`src/rtl/sync_serial_rx.sv`:
```
// Serial frame receiver: start-bit hunt, mid-bit sampling, stop-bit check.
// Optional RX_GLITCH_FILTER_EN: majority-of-3 filter on each sample point.
module sync_serial_rx #(
    parameter int CLKS_PER_BIT = 16,
    parameter int DATA_BITS    = 8
) (
    input  logic                 clk,
    input  logic                 reset,
    input  logic                 rx_sync,
    output logic [DATA_BITS-1:0] data,
    output logic                 data_valid,
    output logic                 frame_err,
    output logic                 busy
);
    localparam int CW = $clog2(CLKS_PER_BIT);
    localparam int IW = $clog2(DATA_BITS + 1);
    localparam logic [CW-1:0] HALF_LOAD = CW'(CLKS_PER_BIT / 2 - 1);
    localparam logic [CW-1:0] FULL_LOAD = CW'(CLKS_PER_BIT - 1);
    localparam logic [IW-1:0] LAST_IDX  = IW'(DATA_BITS - 1);

    typedef enum logic [2:0] {
        IDLE,
        START,
        DATA,
        STOP,
        WAIT_IDLE
    } state_e;

    state_e                state_q, state_d;
    logic [CW-1:0]         cnt_q, cnt_d;
    logic [IW-1:0]         idx_q, idx_d;
    logic [DATA_BITS-1:0]  shift_q, shift_d;
    logic [DATA_BITS-1:0]  data_q, data_d;
    logic                  valid_q, valid_d;
    logic                  ferr_q, ferr_d;
    logic                  busy_q, busy_d;
    logic                  prev_q;
    logic                  sample;
    logic                  fall;
    logic                  tick;

    // Counter counts down to zero, so the sample point lands on the reload value + 1 cycles.
    assign tick = (cnt_q == '0);
    assign fall = prev_q & ~rx_sync;

`ifdef RX_GLITCH_FILTER_EN
    // Two stored taps plus the live input form the 3-cycle majority window.
    logic [1:0] hist_q;

    always_ff @(posedge clk) begin
        if (reset) hist_q <= '1;
        else       hist_q <= {hist_q[0], rx_sync};
    end

    assign sample = (rx_sync & hist_q[0]) | (rx_sync & hist_q[1]) | (hist_q[0] & hist_q[1]);
`else
    assign sample = rx_sync;
`endif

    always_ff @(posedge clk) begin
        if (reset) begin
            state_q <= IDLE;
            cnt_q   <= '0;
            idx_q   <= '0;
            shift_q <= '0;
            data_q  <= '0;
            valid_q <= 1'b0;
            ferr_q  <= 1'b0;
            busy_q  <= 1'b0;
            prev_q  <= 1'b1;
        end else begin
            state_q <= state_d;
            cnt_q   <= cnt_d;
            idx_q   <= idx_d;
            shift_q <= shift_d;
            data_q  <= data_d;
            valid_q <= valid_d;
            ferr_q  <= ferr_d;
            busy_q  <= busy_d;
            prev_q  <= rx_sync;
        end
    end

    always_comb begin
        state_d = state_q;
        unique case (state_q)
            IDLE:      if (fall) state_d = START;
            START:     if (tick) state_d = sample ? IDLE : DATA;
            DATA:      if (tick && (idx_q == LAST_IDX)) state_d = STOP;
            STOP:      if (tick) state_d = sample ? IDLE : WAIT_IDLE;
            WAIT_IDLE: if (rx_sync) state_d = IDLE;
            default:   state_d = IDLE;
        endcase
    end

    always_comb begin
        cnt_d   = cnt_q;
        idx_d   = idx_q;
        shift_d = shift_q;
        data_d  = data_q;
        valid_d = 1'b0;
        ferr_d  = 1'b0;
        busy_d  = busy_q;
        unique case (state_q)
            IDLE: begin
                if (fall) begin
                    cnt_d  = HALF_LOAD;
                    busy_d = 1'b1;
                end
            end
            START: begin
                if (tick) begin
                    cnt_d = FULL_LOAD;
                    idx_d = '0;
                    if (sample) busy_d = 1'b0;
                end else begin
                    cnt_d = cnt_q - 1'b1;
                end
            end
            DATA: begin
                if (tick) begin
                    cnt_d   = FULL_LOAD;
                    idx_d   = idx_q + 1'b1;
                    shift_d = (shift_q >> 1) | (DATA_BITS'(sample) << (DATA_BITS - 1));
                end else begin
                    cnt_d = cnt_q - 1'b1;
                end
            end
            STOP: begin
                if (tick) begin
                    if (sample) begin
                        data_d  = shift_q;
                        valid_d = 1'b1;
                        busy_d  = 1'b0;
                    end else begin
                        ferr_d = 1'b1;
                    end
                end else begin
                    cnt_d = cnt_q - 1'b1;
                end
            end
            WAIT_IDLE: begin
                if (rx_sync) busy_d = 1'b0;
            end
            default: begin
                busy_d = 1'b0;
            end
        endcase
    end

    assign data       = data_q;
    assign data_valid = valid_q;
    assign frame_err  = ferr_q;
    assign busy       = busy_q;

endmodule

```
`config.mk`:
```
export PLATFORM = asap7
export DESIGN_NAME = sync_serial_rx
export DESIGN_NICKNAME = d
export VERILOG_FILES = /design/src/rtl/sync_serial_rx.sv
export SDC_FILE = /design/constraint.sdc
export NUM_CORES = 1
export LEC_CHECK = 0
export BUFFER_PORTS_ARGS = -buffer_cell BUFx2_ASAP7_75t_R
export CORE_MARGIN = 1
export CORE_UTILIZATION = 25
export CORNER = TC
export CTS_CLUSTER_SIZE = 20
export DETAILED_ROUTE_END_ITERATION = 16
export PLACE_DENSITY = 0.55
export SLEW_MARGIN = 20
export SYNTH_ARGS = -nofsm -noshare
export SYNTH_HDL_FRONTEND = slang
export SYNTH_SLANG_ARGS = --single-unit
export TNS_END_PERCENT = 50
```
`constraint.sdc`:
```
# times in ps, capacitances in fF
create_clock -name clk -period 240 [get_ports clk]
set_input_delay 12 -clock clk [delete_from_list [all_inputs] [get_ports clk]]
set_output_delay 12 -clock clk [all_outputs]
set_load 10 [all_outputs]
```
==> results of run 1 <==
-- kinds of logic (layout without fill, tap and decap cells) --
logic type      Yosys count  count (layout)  synth area share
flops                    31              31            0.4241
xor+xnor                  1               1          0.007524
simple gates             51              51            0.2298
buf+inv                  36              67           0.09713
compound gates           43              43            0.2415
-- power by group through the flow --
stage               Combinational [mW]  Sequential (mW)  Clock, mW
floorplan                       0.0516            0.173          0
global placement                0.0637            0.172          0
detailed placement              0.0637            0.171          0
CTS                             0.0658            0.164      0.183
global route                    0.0723            0.165      0.187
finish                          0.0688            0.164      0.181
-- placed cells by master, fill, tap and decap left out --
master	n
OA211x2	24
BUFx3	15
AO32x1	1
AND5x2	1
OR5x1	1
INVx1	24
AOI211x1	2
BUFx24	2
XOR2x2	1
AND3x1	5
NAND3x1	1
AND2x2	3
OA31x2	1
AND4x2	4
NAND2x1	21
NOR2x1	5
OA21x2	6
OAI21x1	3
AO211x2	1
OR4x1	2
DFFHQNx1	31
OR3x1	5
OR2x2	3
BUFx2	22
BUFx6f	2
INVx2	1
AOI21x1	1
AO21x1	4
BUFx10	1
-- flip-flops by register name, indices dropped and copies added (netlist names) --
name	count
busy	1
cnt_q	4
data	8
data_valid	1
frame_err	1
idx_q	4
prev_q	1
shift_q	8
state_q	3
-- metrics by stage --
stage | area [um2] | cells | hold WS, ps | setup TNS (ps) | util
floorplan | 21.39 | 162 | 6.709 | -141.0 | -
global placement | 24.57 | 244 | 31.42 | -0.2294 | 0.3004
detailed placement | 24.57 | 244 | 31.12 | -13.41 | 0.3004
CTS | 26.33 | 256 | 0.1009 | 0 | 0.3219
global route | 26.58 | 259 | 10.01 | 0 | 0.3250
finish | 26.58 | 259 | 11.57 | 0 | 0.3250
-- timing repair --
item                                   CTS  global route
cloned                                   0             0
hold buffers                             3             1
endpoints found under the hold margin    4             2
setup endpoints to repair                9             4
resized for setup                        1             0
setup buffers                            1             2
-- final timing paths --
check                           slack [ps]        to  depth (start not counted)
worst min-delay path                    12    prev_q                          3
worst max-delay path                     8  cnt_q[0]                          5
worst min register to register          75   data[0]                          2
worst max register to register           8  cnt_q[0]                          5
-- tightest hold or removal path, cell delays in order --
cell and delay (ps):
BUFx2 15, BUFx2 25, OR2x2 28
-- per-layer routing --
metal,track usage,wire length (um),vias to the layer above
M1,-,-,611
M2,0.08180,150,759
M3,0.06356,154,39
M4,0.01840,21,15
M5,0.01340,12,0
M6,0,0,0
M7,0,0,-
-- cell type report --
class                      count  area (um2)  area share
multi-input combinational     95       10.22      0.3845
sequential                    31       9.040      0.3401
timing repair buffer          34       2.843      0.1070
tap                           66       1.925     0.07241
clock buffer                   8       1.443     0.05431
inverter                      25       1.108     0.04169
==> results_dict.tcl, run 1 <==
set metrics [dict create \
    synth.top_cells.by_area "DFFHQNx1 42%, OA211x2 13%, NAND2x1 8.6%" \
    mappedNetlistArea_um2 21.32 \
    detail_route.iter0.violations 50 \
    grt_resource_usage_total 0.03591 \
    path_buf_inv 1 \
    cp_data_required_time_ps 290 \
    switchingPower_mw 0.09840 \
    route.detailed.vias_per_inst 5.498 \
    antenna_violating_nets_post_route 0 \
    cts_inserted_buffers 5 \
    post-route-drc-count 0 \
    syn-num-nets 165 \
    num_io_pins 14 \
    total_wirelength_um 339 \
    end_kind "flip-flop" \
    regToRegStartpoint "cnt_q[3]" \
    htree_levels 2 \
    num_vias 1424 \
    clk-insertion-delay-late_ps 53 \
    start_kind "flip-flop" \
    post-synth-top-area-fraction 0.4241 \
    run_status "completed" \
    placement.setup.worst_slack_ps -3.467 \
    postSynthCellCount 162 \
    max_stage_delay_ps 61 \
    synthesis.yosys.warnings 1 \
    nFillCells 395 \
    clock_sinks 31 \
    die_area_um2 126.2 \
    fmax_mhz 4305 \
    yosys.cell_types.count 28 \
    start_util 0.2606 \
    hp-class "primary input to flip-flop" \
    timing.critical_path.cells "AND4x2, BUFx3, AOI211x1, OR2x2, OA211x2" \
    place_hpwl_um 240.2 \
    tritoncts "built" \
    worst-path-max-fanout 6 \
    clockBufferDepth 2 \
    clockRootBuffer "BUFx2" \
    timing.critical_path.max_delay_family "simple AND/OR/NAND/NOR gates" \
    seq_power_share 0.397 \
    final_nets 195 \
    total_of_endpoints_with_negative_setup_slack_in_the_final_report 0 \
    slew_headroom 0.5460 \
    finalCritPeriodShare 0.9679 \
    clkTransAtPathRegs_ps 33 \
    comb_power_share 0.166 \
    diodes 0 \
    max_cap_violations 0 \
    ys_async_sr_fraction 0 \
    finalMaxSlewViolations 0 \
    die_extent_in_y_um 11.23 \
    number_of_standard_cell_rows_in_the_floorplan 33 \
    worst-setup-path-type "flip-flop to flip-flop" \
    grt_pass1_wl_um 571 \
    grt_max_degree 27 \
    crit_start "cnt_q[3]" \
    routedWlPerCell_um 1.309 \
    grt_pass1_vias 1311 \
    synth_top_area_cell "DFFHQNx1" \
    ys.flop_type "DFFHQNx1" \
    grt_overflow 0 \
    synthMostInstantiatedCell "DFFHQNx1" \
    p_leak_nw 25.70 \
    power.total_mw 0.4139 \
    hold_viol_final 0 \
    crit_path_max_delay_cell_type "DFFHQNx1" \
    buffer_ports.inserted 13 \
    min-delay-start "rx_sync" \
    post-route-min-period_ps 232.3 \
    gp_congestion 0.5563 \
    final_skew_ps 4.558 \
    detail_route.first_pass.iterations 4 \
    cellInternalPower_mw 0.3155 \
    synth_top_cells_by_count "31 x DFFHQNx1, 24 x INVx1, 24 x OA211x2" \
    synth.yosys.seq_area_share 0.4241 \
    switching_share 0.2377 \
    ys_ff_latch 31 \
    die_width_um 11.23 \
    synth.avg_cell_area_um2 0.1316 \
    max_slew.worst_pin.slew_ps 145.3 \
    final_layout_size_suffix_gt1_frac 0.4508 \
    synthToLayoutAreaGrowth_pct 24.69 \
    power_density_mw_per_mm2 15570 \
    rsz0062_at_grt "false" \
    ir_worst_vdd_v 0.003333 \
    placeableCoreArea_um2 81.79 \
    finalWorstSetupSlack_ps 7.699 \
    power_frac_clock 0.436 \
    worstPathArrival_ps 283 \
]
No activity file was read; power rests on OpenSTA's default activity.
==> run 2: changes to the inputs <==
--- a/config.mk
+++ b/config.mk
@@ -5,13 +5,14 @@
 export SDC_FILE = /design/constraint.sdc
 export NUM_CORES = 1
 export LEC_CHECK = 0
+export ABC_AREA = 1
 export BUFFER_PORTS_ARGS = -buffer_cell BUFx2_ASAP7_75t_R
 export CORE_MARGIN = 1
 export CORE_UTILIZATION = 25
 export CORNER = TC
 export CTS_CLUSTER_SIZE = 20
 export DETAILED_ROUTE_END_ITERATION = 16
-export PLACE_DENSITY = 0.55
+export PLACE_DENSITY = 0.54
 export SLEW_MARGIN = 20
 export SYNTH_ARGS = -nofsm -noshare
 export SYNTH_HDL_FRONTEND = slang
==> results_dict.tcl, run 2 <==
set metrics [dict create \
    yosys.cell_types.count 24 \
    path_buf_inv 3 \
    final_common_cell "INVx1" \
    postSynthCellCount 185 \
    buffer_ports.inserted 13 \
    gp_congestion 0.4943 \
    diodes 0 \
    worst-setup-path-type "flip-flop to flip-flop" \
    start_util 0.2591 \
    rsz0062_at_grt "false" \
    synthMostInstantiatedCell "INVx1" \
    worst-path-max-fanout 8 \
    slew_headroom 0.8116 \
    placement.setup.worst_slack_ps 7.931 \
    cts_inserted_buffers 5 \
    grt_pass1_vias 1490 \
    num_vias 1559 \
    die_area_um2 137.5 \
    max_stage_delay_ps 59 \
    worstPathArrival_ps 274 \
    clockBufferDepth 2 \
    post-synth-top-area-fraction 0.3820 \
    cp_data_required_time_ps 289 \
    hold_viol_final 0 \
    finalWorstSetupSlack_ps 14.03 \
    mappedNetlistArea_um2 23.66 \
    post-route-min-period_ps 226.0 \
    end_kind "flip-flop" \
    ir_worst_vdd_v 0.005770 \
    ys_ff_latch 31 \
    number_of_standard_cell_rows_in_the_floorplan 35 \
    grt_overflow 0 \
    synth.top_cells.by_area "DFFHQNx1 38%, AOI21x1 11%, OAI21x1 10%" \
    die_width_um 11.73 \
    route.detailed.vias_per_inst 5.232 \
    clkTransAtPathRegs_ps 30 \
    finish.utilization 0.3175 \
    grt_pass1_wl_um 652 \
    detail_route.iter0.violations 42 \
    tritoncts "built" \
    num_io_pins 14 \
    ys.flop_type "DFFHQNx1" \
    clockRootBuffer "BUFx2" \
    crit_path_max_delay_cell_type "DFFHQNx1" \
    ys_async_sr_fraction 0 \
    clk-insertion-delay-late_ps 51 \
    htree_levels 2 \
    routedWlPerCell_um 1.275 \
    grt_max_degree 18 \
    final_skew_ps 3.808 \
    synth.avg_cell_area_um2 0.1279 \
    final_nets 231 \
    synth_top_cells_by_count "36 x INVx1, 31 x DFFHQNx1, 22 x AOI21x1" \
    synth_top_area_cell "DFFHQNx1" \
    synthToLayoutAreaGrowth_pct 22.55 \
    tns_ps 0 \
    detail_route.first_pass.iterations 2 \
    run_status "completed" \
    clock_sinks 31 \
    die_extent_in_y_um 11.73 \
    finalCritPeriodShare 0.9415 \
    timing.critical_path.cells "NAND2x1, NOR2x2, NAND2x1, BUFx3, INVx2, BUFx3, OA21x2" \
    power.total_mw 0.7307 \
    place_hpwl_um 291.3 \
    start_kind "flip-flop" \
    max_cap_violations 0 \
    total_of_endpoints_with_negative_setup_slack_in_the_final_report 0 \
    finalMaxSlewViolations 0 \
    synthesis.yosys.warnings 1 \
    p_leak_nw 25.34 \
    total_wirelength_um 380 \
    fmax_mhz 4425 \
    placeableCoreArea_um2 91.34 \
    max_slew.worst_pin.slew_ps 60.28 \
    timing.critical_path.max_delay_family "simple AND/OR/NAND/NOR gates" \
    layout.cells.most_common_list "35 x INVx1, 31 x DFFHQNx1, 26 x BUFx3" \
    grt_resource_usage_total 0.03738 \
    syn-num-nets 188 \
    synth.yosys.seq_area_share 0.3820 \
    antenna_violating_nets_post_route 0 \
    hp-class "primary input to flip-flop" \
    final_layout_size_suffix_gt1_frac 0.3509 \
    post-route-drc-count 0 \
    power_density_mw_per_mm2 25200 \
]
[run 2: cell types whose count changed in the layout (fill, tap and decap cells not counted), sizes merged, moves of 7 or more]
| cell | previous run | this run |
|---|---|---|
| OA211 | 24 | 1 |
| AOI21 | 1 | 22 |
| OAI21 | 3 | 21 |
| INV | 25 | 39 |
| OA21 | 6 | 16 |
| NOR2 | 5 | 12 |
[run 2: metrics by stage]
step	instance area, um2	hold WS (ps)	std cells
2_1_floorplan	23.74	17.75	185
3_3_place_gp	27.82	52.26	285
3_5_place_dp	27.82	53.25	285
4_1_cts	28.65	4.802	294
5_1_grt	29.00	4.655	298
6_report	29.00	7.386	298
[run 2: worst paths after layout]
kind	slack [ps]	end	start	cells past startpoint
max	14	shift_q[1]	cnt_q[3]	7
min	7	shift_q[7]	rx_sync	3
max reg2reg	14	shift_q[1]	cnt_q[3]	7
min reg2reg	52	data[3]	data[3]	1
[run 2: cells by family (layout without fill, tap and decap cells)]
| family | Yosys count | in the layout | share of synthesized area |
|---|---|---|---|
| AND/OR/NAND/NOR | 37 | 38 | 0.1664 |
| AO/OA/AOI/OAI | 71 | 71 | 0.3303 |
| flip-flops | 31 | 31 | 0.3820 |
| XOR/XNOR | 1 | 1 | 0.006778 |
| buffers and inverters | 45 | 87 | 0.1146 |
[run 2: worst min-delay path, delay by kind of cell]
kind | cells | cell delay, ps
compound gates | 2 | 41
buf+inv | 1 | 23
[run 2: cell type report]
type	count	area, um2
sequential	31	9.040
inverter	39	1.808
clock buffer	7	0.6853
fill	441	62.34
timing repair buffer	41	3.368
tap	70	2.041
multi-input combinational	110	12.06
[run 2: report_power, final]
part           internal (mW)  switching, mW  total [mW]  leakage, nW
Sequential             0.206         0.0189       0.225         6.86
Clock                 0.0462         0.0525      0.0987        0.784
Combinational          0.163          0.244       0.407         17.7
[run 2: per-layer routing]
layer	track usage	routed length [um]
M2	0.07939	162
M3	0.07267	181
M4	0.01646	24
M5	0.01430	10
M6	0	0
M7	0	0
[run 2: repair_timing]
item                                    in CTS  in global routing
endpoints found under the setup margin       0                  8
setup buffers                                0                  3
gates resized for setup                      0                  0
hold buffers                                 2                  0
endpoints found under the hold margin        9                  0
==> run 3: changes to the inputs <==
--- a/config.mk
+++ b/config.mk
@@ -12,7 +12,8 @@
 export CORNER = TC
 export CTS_CLUSTER_SIZE = 20
 export DETAILED_ROUTE_END_ITERATION = 16
-export PLACE_DENSITY = 0.54
+export GPL_TIMING_DRIVEN = 0
+export PLACE_DENSITY = 0.45
 export SLEW_MARGIN = 20
 export SYNTH_ARGS = -nofsm -noshare
 export SYNTH_HDL_FRONTEND = slang
==> constraint.sdc (replaced) <==
# times in ps, capacitances in fF
create_clock -name clk -period 285 [get_ports clk]
set_input_delay 14.25 -clock clk [delete_from_list [all_inputs] [get_ports clk]]
set_output_delay 14.25 -clock clk [all_outputs]
set_load 10 [all_outputs]
==> results_dict.tcl, run 3 (synthesis gave the netlist of run 2 again) <==
set metrics [dict create \
    run_status "completed" \
    hp-class "primary input to flip-flop" \
    final_layout_size_suffix_gt1_frac 0.3084 \
    grt_pass1_wl_um 640 \
    final_nets 216 \
    timing.critical_path.cells "NAND2x1, NOR2x1, NAND2x1, BUFx3, OA21x2, OA21x2" \
    nFillCells 445 \
    rsz0062_at_grt "false" \
    final_common_cell "INVx1" \
    timing.hold.ws_ps 5.929 \
    buffer_ports.inserted 13 \
    total_wirelength_um 372 \
    slew_headroom 0.7873 \
    die_area_um2 137.5 \
    placeableCoreArea_um2 91.34 \
    grt_max_degree 11 \
    tritoncts "built" \
    num_io_pins 14 \
    clockRootBuffer "BUFx2" \
    clkTransAtPathRegs_ps 31 \
    detail_route.first_pass.iterations 2 \
    worst-setup-path-type "flip-flop to flip-flop" \
    grt_overflow 0 \
    die_width_um 11.73 \
    finalCritPeriodShare 0.9576 \
    worst-path-max-fanout 10 \
    die_extent_in_y_um 11.73 \
    hold_viol_final 0 \
    htree_levels 2 \
    max_slew.worst_pin.slew_ps 68.08 \
    max_cap_violations 0 \
    fmax_mhz 3664 \
    max_stage_delay_ps 75 \
    clockBufferDepth 2 \
    total_of_endpoints_with_negative_setup_slack_in_the_final_report 0 \
    grt_resource_usage_total 0.03729 \
    final_skew_ps 4.841 \
    gp_congestion 0.5028 \
    r2r_setup_slack_ps 12 \
    grt_pass1_vias 1408 \
    clock_sinks 31 \
    power_density_mw_per_mm2 20450 \
    route.detailed.vias_per_inst 5.134 \
    finish.utilization 0.3074 \
    detail_route.iter0.violations 20 \
    multi_input_area_um2 11.91 \
    num_vias 1458 \
    end_kind "flip-flop" \
    ir_worst_vdd_v 0.004226 \
    place_hpwl_um 281.2 \
    p_leak_nw 24.02 \
    crit_path_max_delay_cell_type "DFFHQNx1" \
    cts_inserted_buffers 5 \
    clk-insertion-delay-late_ps 52 \
    start_kind "flip-flop" \
    antenna_violating_nets_post_route 0 \
    number_of_standard_cell_rows_in_the_floorplan 35 \
    diodes 0 \
    finalMaxSlewViolations 0 \
    post-route-min-period_ps 272.9 \
    post-route-drc-count 0 \
    layout.cells.most_common_list "36 x INVx1, 30 x DFFHQNx1, 23 x BUFx2" \
    synthToLayoutAreaGrowth_pct 18.67 \
    cp_data_required_time_ps 325 \
    sequential_cell_area_um2 9.054 \
    routedWlPerCell_um 1.310 \
    worstPathArrival_ps 313 \
    start_util 0.2591 \
]
[run 3: final cells by class]
cell class / instances / share of cell area
Multi-Input combinational cell: 109 / 0.4242
Sequential cell: 31 / 0.3224
Tap cell: 70 / 0.07269
Inverter: 39 / 0.06386
Timing Repair Buffer: 21 / 0.05711
Buffer: 6 / 0.03271
Clock buffer: 7 / 0.02440
Clock inverter: 1 / 0.002596
[run 3: final timing paths]
path	from	endpoint	cells past startpoint
max	state_q[2]	shift_q[5]	6
min	rx_sync	shift_q[7]	3
max reg2reg	state_q[2]	shift_q[5]	6
min reg2reg	data[5]	data[5]	1
[run 3: layer usage]
| layer | global-route usage | vias to the layer above | wire length, um |
|---|---|---|---|
| M7 | 0 | - | 0 |
| M6 | 0 | 0 | 0 |
| M5 | 0.01552 | 0 | 12 |
| M4 | 0.01587 | 13 | 19 |
| M3 | 0.06884 | 33 | 173 |
| M2 | 0.08296 | 768 | 165 |
| M1 | - | 644 | - |
[run 3: what timing repair did]
item / in CTS / in global routing
endpoints found under the hold margin: 1 / 0
resized for setup: 0 / 1
setup endpoints to repair: 1 / 2
hold buffers: 3 / 0
setup buffers: 1 / 4
pin swaps: 0 / 1
[run 3: critical path, delay by kind of cell, from the launching register on]
kind / cells / cell delay [ps]
AOI/OAI and AO/OA: 2 / 46
buffers and inverters: 1 / 35
DFF: 1 / 75
and+or+nand+nor: 3 / 104
[run 3: report_power, final]
part / switching, mW / total (mW) / internal (mW) / leakage (nW)
clock: 0.0470 / 0.0873 / 0.0403 / 0.861
combinational: 0.188 / 0.290 / 0.102 / 16.3
sequential: 0.0230 / 0.197 / 0.174 / 6.91
total: 0.258 / 0.574 / 0.317 / 24.0
[run 3: metrics by stage]
step | setup TNS [ps] | area (um2) | setup WS, ps | cells | total power, mW
2_1_floorplan | 0 | 23.66 | 24.23 | 185 | 0.4620
3_3_place_gp | 0 | 26.65 | 1.035 | 268 | 0.4923
3_5_place_dp | -1.288 | 26.65 | -1.288 | 268 | 0.4910
4_1_cts | 0 | 27.72 | 2.263 | 280 | 0.5785
5_1_grt | 0 | 28.08 | 0.6902 | 284 | 0.5988
6_report | 0 | 28.08 | 12.08 | 284 | 0.5742
